`src/rtl/rom_read_arbiter_pkg.sv`:
```
// Shared constants and types for the ROM read arbiter.
//   ROM_AW / ROM_DW : default ROM address / data widths
//   PORT_PIX        : owner id of the pixel renderer (high priority)
//   PORT_AUX        : owner id of the auxiliary reader
//   rom_tag_t       : {valid, owner} tag carried alongside each ROM read
package rom_read_arbiter_pkg;

   localparam int unsigned ROM_AW = 3;
   localparam int unsigned ROM_DW = 8;

   localparam logic PORT_PIX = 1'b0;
   localparam logic PORT_AUX = 1'b1;

   typedef struct packed {
      logic valid;
      logic owner;
   } rom_tag_t;

endpackage

```
`src/rtl/rom_tag_pipe.sv`:
```
// Shift register of read tags that tracks each issued ROM read until its
// data appears on douta. Stage 0 is loaded on the edge that ends the
// grant cycle; the last stage lines up with the ROM output.
//   clk     : pixel clock
//   reset   : synchronous, active-high; drops every read in flight
//   tag_in  : tag of the read granted this cycle (valid=0 when idle)
//   tag_out : tag of the read whose data is on douta this cycle
module rom_tag_pipe
   import rom_read_arbiter_pkg::*;
#(
   parameter int unsigned DEPTH = 2
) (
   input  logic     clk,
   input  logic     reset,
   input  rom_tag_t tag_in,
   output rom_tag_t tag_out
);

   rom_tag_t stage [DEPTH];

   always_ff @(posedge clk) begin
      if (reset) begin
         for (int unsigned i = 0; i < DEPTH; i++) begin
            stage[i] <= '0;
         end
      end else begin
         stage[0] <= tag_in;
         for (int unsigned i = 1; i < DEPTH; i++) begin
            stage[i] <= stage[i-1];
         end
      end
   end

   assign tag_out = stage[DEPTH-1];

endmodule

```
`src/rtl/rom_read_arbiter.sv`:
```
// Shares the single-port sprite/glyph ROM between the pixel renderer
// (port 0, fixed high priority) and an auxiliary reader (port 1). A
// starvation guard forces a port-1 grant after MAX_WAIT lost arbitrations.
//   clk, reset        : pixel clock, synchronous active-high reset
//   req0/addr0        : port-0 request and address (hold until gnt0)
//   gnt0              : port-0 request accepted this cycle
//   rvalid0/rdata0    : port-0 read data, one-cycle pulse per read
//   req1/addr1/gnt1/rvalid1/rdata1 : same for port 1
//   forced            : this cycle's gnt1 comes from the starvation guard
//   rom_addr          : registered address to ROM addra
//   rom_data          : ROM douta
module rom_read_arbiter
   import rom_read_arbiter_pkg::*;
#(
   parameter int unsigned AW       = ROM_AW,
   parameter int unsigned DW       = ROM_DW,
   parameter int unsigned ROM_LAT  = 1,
   parameter int unsigned MAX_WAIT = 4
) (
   input  logic          clk,
   input  logic          reset,
   input  logic          req0,
   input  logic [AW-1:0] addr0,
   output logic          gnt0,
   output logic          rvalid0,
   output logic [DW-1:0] rdata0,
   input  logic          req1,
   input  logic [AW-1:0] addr1,
   output logic          gnt1,
   output logic          rvalid1,
   output logic [DW-1:0] rdata1,
   output logic          forced,
   output logic [AW-1:0] rom_addr,
   input  logic [DW-1:0] rom_data
);

   localparam int unsigned    WCW        = $clog2(MAX_WAIT + 1);
   localparam logic [WCW-1:0] WAIT_LIMIT = WCW'(MAX_WAIT);

   logic [WCW-1:0] wait_cnt;
   logic           grant0;
   logic           grant1;
   logic           force_aux;
   rom_tag_t       tag_push;
   rom_tag_t       tag_head;

   // Grants are suppressed in the reset cycle so nothing is issued into a
   // pipeline that is being cleared on the same edge.
   always_comb begin
      grant0    = 1'b0;
      grant1    = 1'b0;
      force_aux = 1'b0;
      if (!reset) begin
         if (req1 && (wait_cnt == WAIT_LIMIT)) begin
            grant1    = 1'b1;
            force_aux = 1'b1;
         end else if (req0) begin
            grant0 = 1'b1;
         end else if (req1) begin
            grant1 = 1'b1;
         end
      end
   end

   assign gnt0   = grant0;
   assign gnt1   = grant1;
   assign forced = force_aux;

   // Counts consecutive cycles port 1 asked and lost; any gap in req1
   // (abandon) or a port-1 grant restarts the count.
   always_ff @(posedge clk) begin
      if (reset) begin
         wait_cnt <= '0;
      end else if (!req1 || grant1) begin
         wait_cnt <= '0;
      end else if (wait_cnt != WAIT_LIMIT) begin
         wait_cnt <= wait_cnt + WCW'(1);
      end
   end

   always_ff @(posedge clk) begin
      if (reset) begin
         rom_addr <= '0;
      end else if (grant0) begin
         rom_addr <= addr0;
      end else if (grant1) begin
         rom_addr <= addr1;
      end
   end

   always_comb begin
      tag_push       = '0;
      tag_push.valid = grant0 | grant1;
      tag_push.owner = grant1 ? PORT_AUX : PORT_PIX;
   end

   // One stage for the rom_addr register plus ROM_LAT for the ROM itself.
   rom_tag_pipe #(
      .DEPTH (1 + ROM_LAT)
   ) u_tag_pipe (
      .clk     (clk),
      .reset   (reset),
      .tag_in  (tag_push),
      .tag_out (tag_head)
   );

   // Returns are masked during the reset cycle as well: the pipe only
   // clears on the edge that ends it.
   assign rvalid0 = !reset && tag_head.valid && (tag_head.owner == PORT_PIX);
   assign rvalid1 = !reset && tag_head.valid && (tag_head.owner == PORT_AUX);
   assign rdata0  = rvalid0 ? rom_data : '0;
   assign rdata1  = rvalid1 ? rom_data : '0;

endmodule

```
`config.mk`:
```
export PLATFORM = asap7
export DESIGN_NAME = rom_read_arbiter
export DESIGN_NICKNAME = d
export VERILOG_FILES = /design/src/rtl/rom_read_arbiter_pkg.sv /design/src/rtl/rom_tag_pipe.sv /design/src/rtl/rom_read_arbiter.sv
export SDC_FILE = /design/constraint.sdc
export NUM_CORES = 1
export LEC_CHECK = 0
export BUFFER_PORTS_ARGS = -buffer_cell BUFx2_ASAP7_75t_R
export CORE_MARGIN = 1.5
export CORE_UTILIZATION = 35
export CORNER = TC
export DETAILED_ROUTE_END_ITERATION = 8
export GPL_TIMING_DRIVEN = 0
export PLACE_DENSITY = 0.66
export REMOVE_ABC_BUFFERS = 1
export SETUP_SLACK_MARGIN = 50.0
export SYNTH_ARGS = -nofsm -noshare
export SYNTH_HDL_FRONTEND = slang
export SYNTH_SLANG_ARGS = --single-unit
```
`constraint.sdc`:
```
# times in ps, capacitances in fF
create_clock -name clk -period 220 [get_ports clk]
set_clock_uncertainty 5 [all_clocks]
set_input_delay 55 -clock clk [delete_from_list [all_inputs] [get_ports clk]]
set_output_delay 55 -clock clk [all_outputs]
set_load 2 [all_outputs]
```
==> impl_metrics.py <==
metrics = {
    "status": {
        "status": "finished with violations",
        "failed_checks": "negative setup slack",
    },
    "synth": {
        "synth_cells": 76,
        "yosysWarnings": 1,
        "syn_area_um2": 9.14,
        "synth_ff_type": "DFFHQNx1",
        "syn_area_per_cell_um2": 0.120,
        "ys_seq_area_share_pct": 31.9,
        "yosysUniqueCellTypes": 22,
        "synth_seq_cells": 10,
        "synthArstFlopShare_pct": 0,
    },
    "sta": {
        "period_share_pct": 116,
        "slew_headroom_pct": 79.9,
        "setup_viol": 21,
        "finalCriticalPeriod_ps": 255,
        "tightest_slew_ps": 64.4,
        "slew_viol_final": 0,
        "grt_setup_unrepaired": "yes",
        "clock.fmax_mhz": 3920,
        "hold_viol": 0,
        "final.setup.worst_slack_ps": -35.3,
    },
    "global_route": {
        "grt_usage_pct": 4.42,
        "gr-usage-m2_pct": 8.53,
        "grt_pass1_vias": 878,
        "grt_start_max_net_pins": 13,
        "grt_overflow": 0,
        "use_m4_pct": 1.97,
        "grtUsagem3_pct": 8.57,
        "grt_pass1_wl_um": 376,
        "busiest_layer": "M3",
    },
    "die": {
        "pin_count": 42,
        "fp.dieW_um": 8.11,
        "core-area_um2": 24.7,
        "dieHeight_um": 8.11,
        "num_rows": 18,
        "start_util_pct": 37.1,
        "dieArea_um2": 65.8,
    },
    "detailed_routing": {
        "via_per_inst": 5.12,
        "vias": 835,
        "drt_iter0_markers": 11,
        "drc": 0,
        "drt_wl_total_um": 238,
        "final_antenna_net_count": 0,
        "wire_per_inst_um": 1.46,
        "firstDrtPassIters": 2,
    },
    "placed_design": {
        "io_buffer_count": 41,
        "gp_congestion": 0.492,
        "dpl.hpwl_um": 181,
        "dp.cells": 149,
    },
    "setup_path": {
        "required_ps": 160,
        "critPathArrivalTime_ps": 195,
        "cp-start-kind": "flop",
        "critPathMaxFanout": 4,
        "critPathKind": "reg -> out",
        "crit_path_end_kind": "output port",
    },
    "cts": {
        "clk_path_buf_depth": 2,
        "path_clk_slew_ps": 19,
        "clock_sinks": 10,
        "htreeDepth": 1,
        "numCtsBuffers": 3,
        "cts_root_buffer": "BUFx2",
        "clk_latency_ps": 39,
        "cts_tree": "done",
    },
    "hold_path": {
        "hold_path_class": "in -> reg",
    },
    "layout": {
        "antennaDiodeCount": 0,
        "fillCellCount": 134,
        "nets": 147,
        "area_growth_pct": 68.4,
        "final_cell_mix": "BUFx2, BUFx3, BUFx6f, DFFHQNx1, AND2x4",
        "drive_gt1_share_pct": 70.1,
        "layout_commonest_cell": "BUFx2",
        "final_util_pct": 62.4,
        "multi_input_area_um2": 5.98,
        "ff_latch_area_um2": 2.92,
        "fin_cells": 163,
    },
    "power": {
        "p_leak_uw": 0.0186,
        "ir_worst_vdd_uv": 2710,
        "powerDensity_nw_per_um2": 7820,
    },
    "flow_run": {
        "cap_viol_max_count": 0,
    },
}
## layout make-up
class | instances | area share (%)
Clock buffer | 3 | 1.42
Inverter | 11 | 3.79
Multi-Input combinational cell | 52 | 38.8
Sequential cell | 10 | 18.9
Tap cell | 36 | 6.82
Timing Repair Buffer | 51 | 30.2
## cells in the mapped netlist, drive strengths merged (2+ instances only)
cell type / number / area, um^2
DFFHQN: 10 / 2.92
NAND2: 4 / 0.408
AND4: 4 / 0.423
AOI211: 2 / 0.350
OA21: 3 / 0.306
AND2: 17 / 1.60
AO21: 4 / 0.350
AND3: 6 / 0.525
NOR2: 3 / 0.262
BUF: 4 / 0.554
INV: 11 / 0.539
OA211: 3 / 0.350
## routing by layer
layer | up-vias | wire length (um)
M7 | - | 0
M6 | 0 | 0
M5 | 0 | 18
M4 | 23 | 21
M3 | 53 | 106
M2 | 407 | 91
M1 | 352 | -
## repair_timing
action / CTS / global route
endpoints found under the setup margin: 28 / 30
setup buffers: 9 / 1
gates resized for setup: 43 / 5
gates cloned: 1 / 0
hold buffers: 0 / 0
pin swaps: 15 / 3
## critical path, cell delays in order (launching register included)
cell and delay, ps:
DFFHQNx1 66, INVx2 15, OR3x1 36, AOI211x1 17
BUFx3 22
## report_power, final
part           internal [uW]  switching, uW
Combinational           16.7           14.5
Sequential              56.5           1.41
Clock                   14.0           17.2
## sequential cells by signal, summed over array words and instances, names as in the netlist
name	cells
u_tag_pipe.stage	4
rom_addr	3
wait_cnt	3
## metrics by stage
stage               hold WS (ps)  instance area (um^2)  worst slack (ps)  setup TNS (ps)  total power, uW
floorplan                   42.7                  8.59              5.31               0             74.1
global placement            43.9                  12.6             -47.4            -843             86.1
detailed placement          44.5                  12.6             -50.0            -874             86.2
CTS                         31.1                  15.1             -37.8            -558              121
global route                31.0                  15.4             -45.4            -677              124
finish                      31.0                  15.4             -35.3            -548              120
## final timing paths
path	start	to	slack, ps	depth (start not counted)
min reg2reg	u_tag_pipe.stage[0][0]$_SDFF_PP0_	u_tag_pipe.stage[0][2]$_SDFF_PP0_	44	1
max	wait_cnt[1]$_SDFFE_PP0P_	gnt1	-35	4
max reg2reg	wait_cnt[1]$_SDFFE_PP0P_	wait_cnt[2]$_SDFFE_PP0P_	15	5
min	reset	u_tag_pipe.stage[0][2]$_SDFF_PP0_	31	2
## cell families after synthesis
kind of cell    share of synthesized area, %
compound gates                          16.1
xor+xnor                                1.75
buf+inv                                 12.0
flops                                   31.9
simple gates                            38.3
Power figures use the tool's default switching activity.
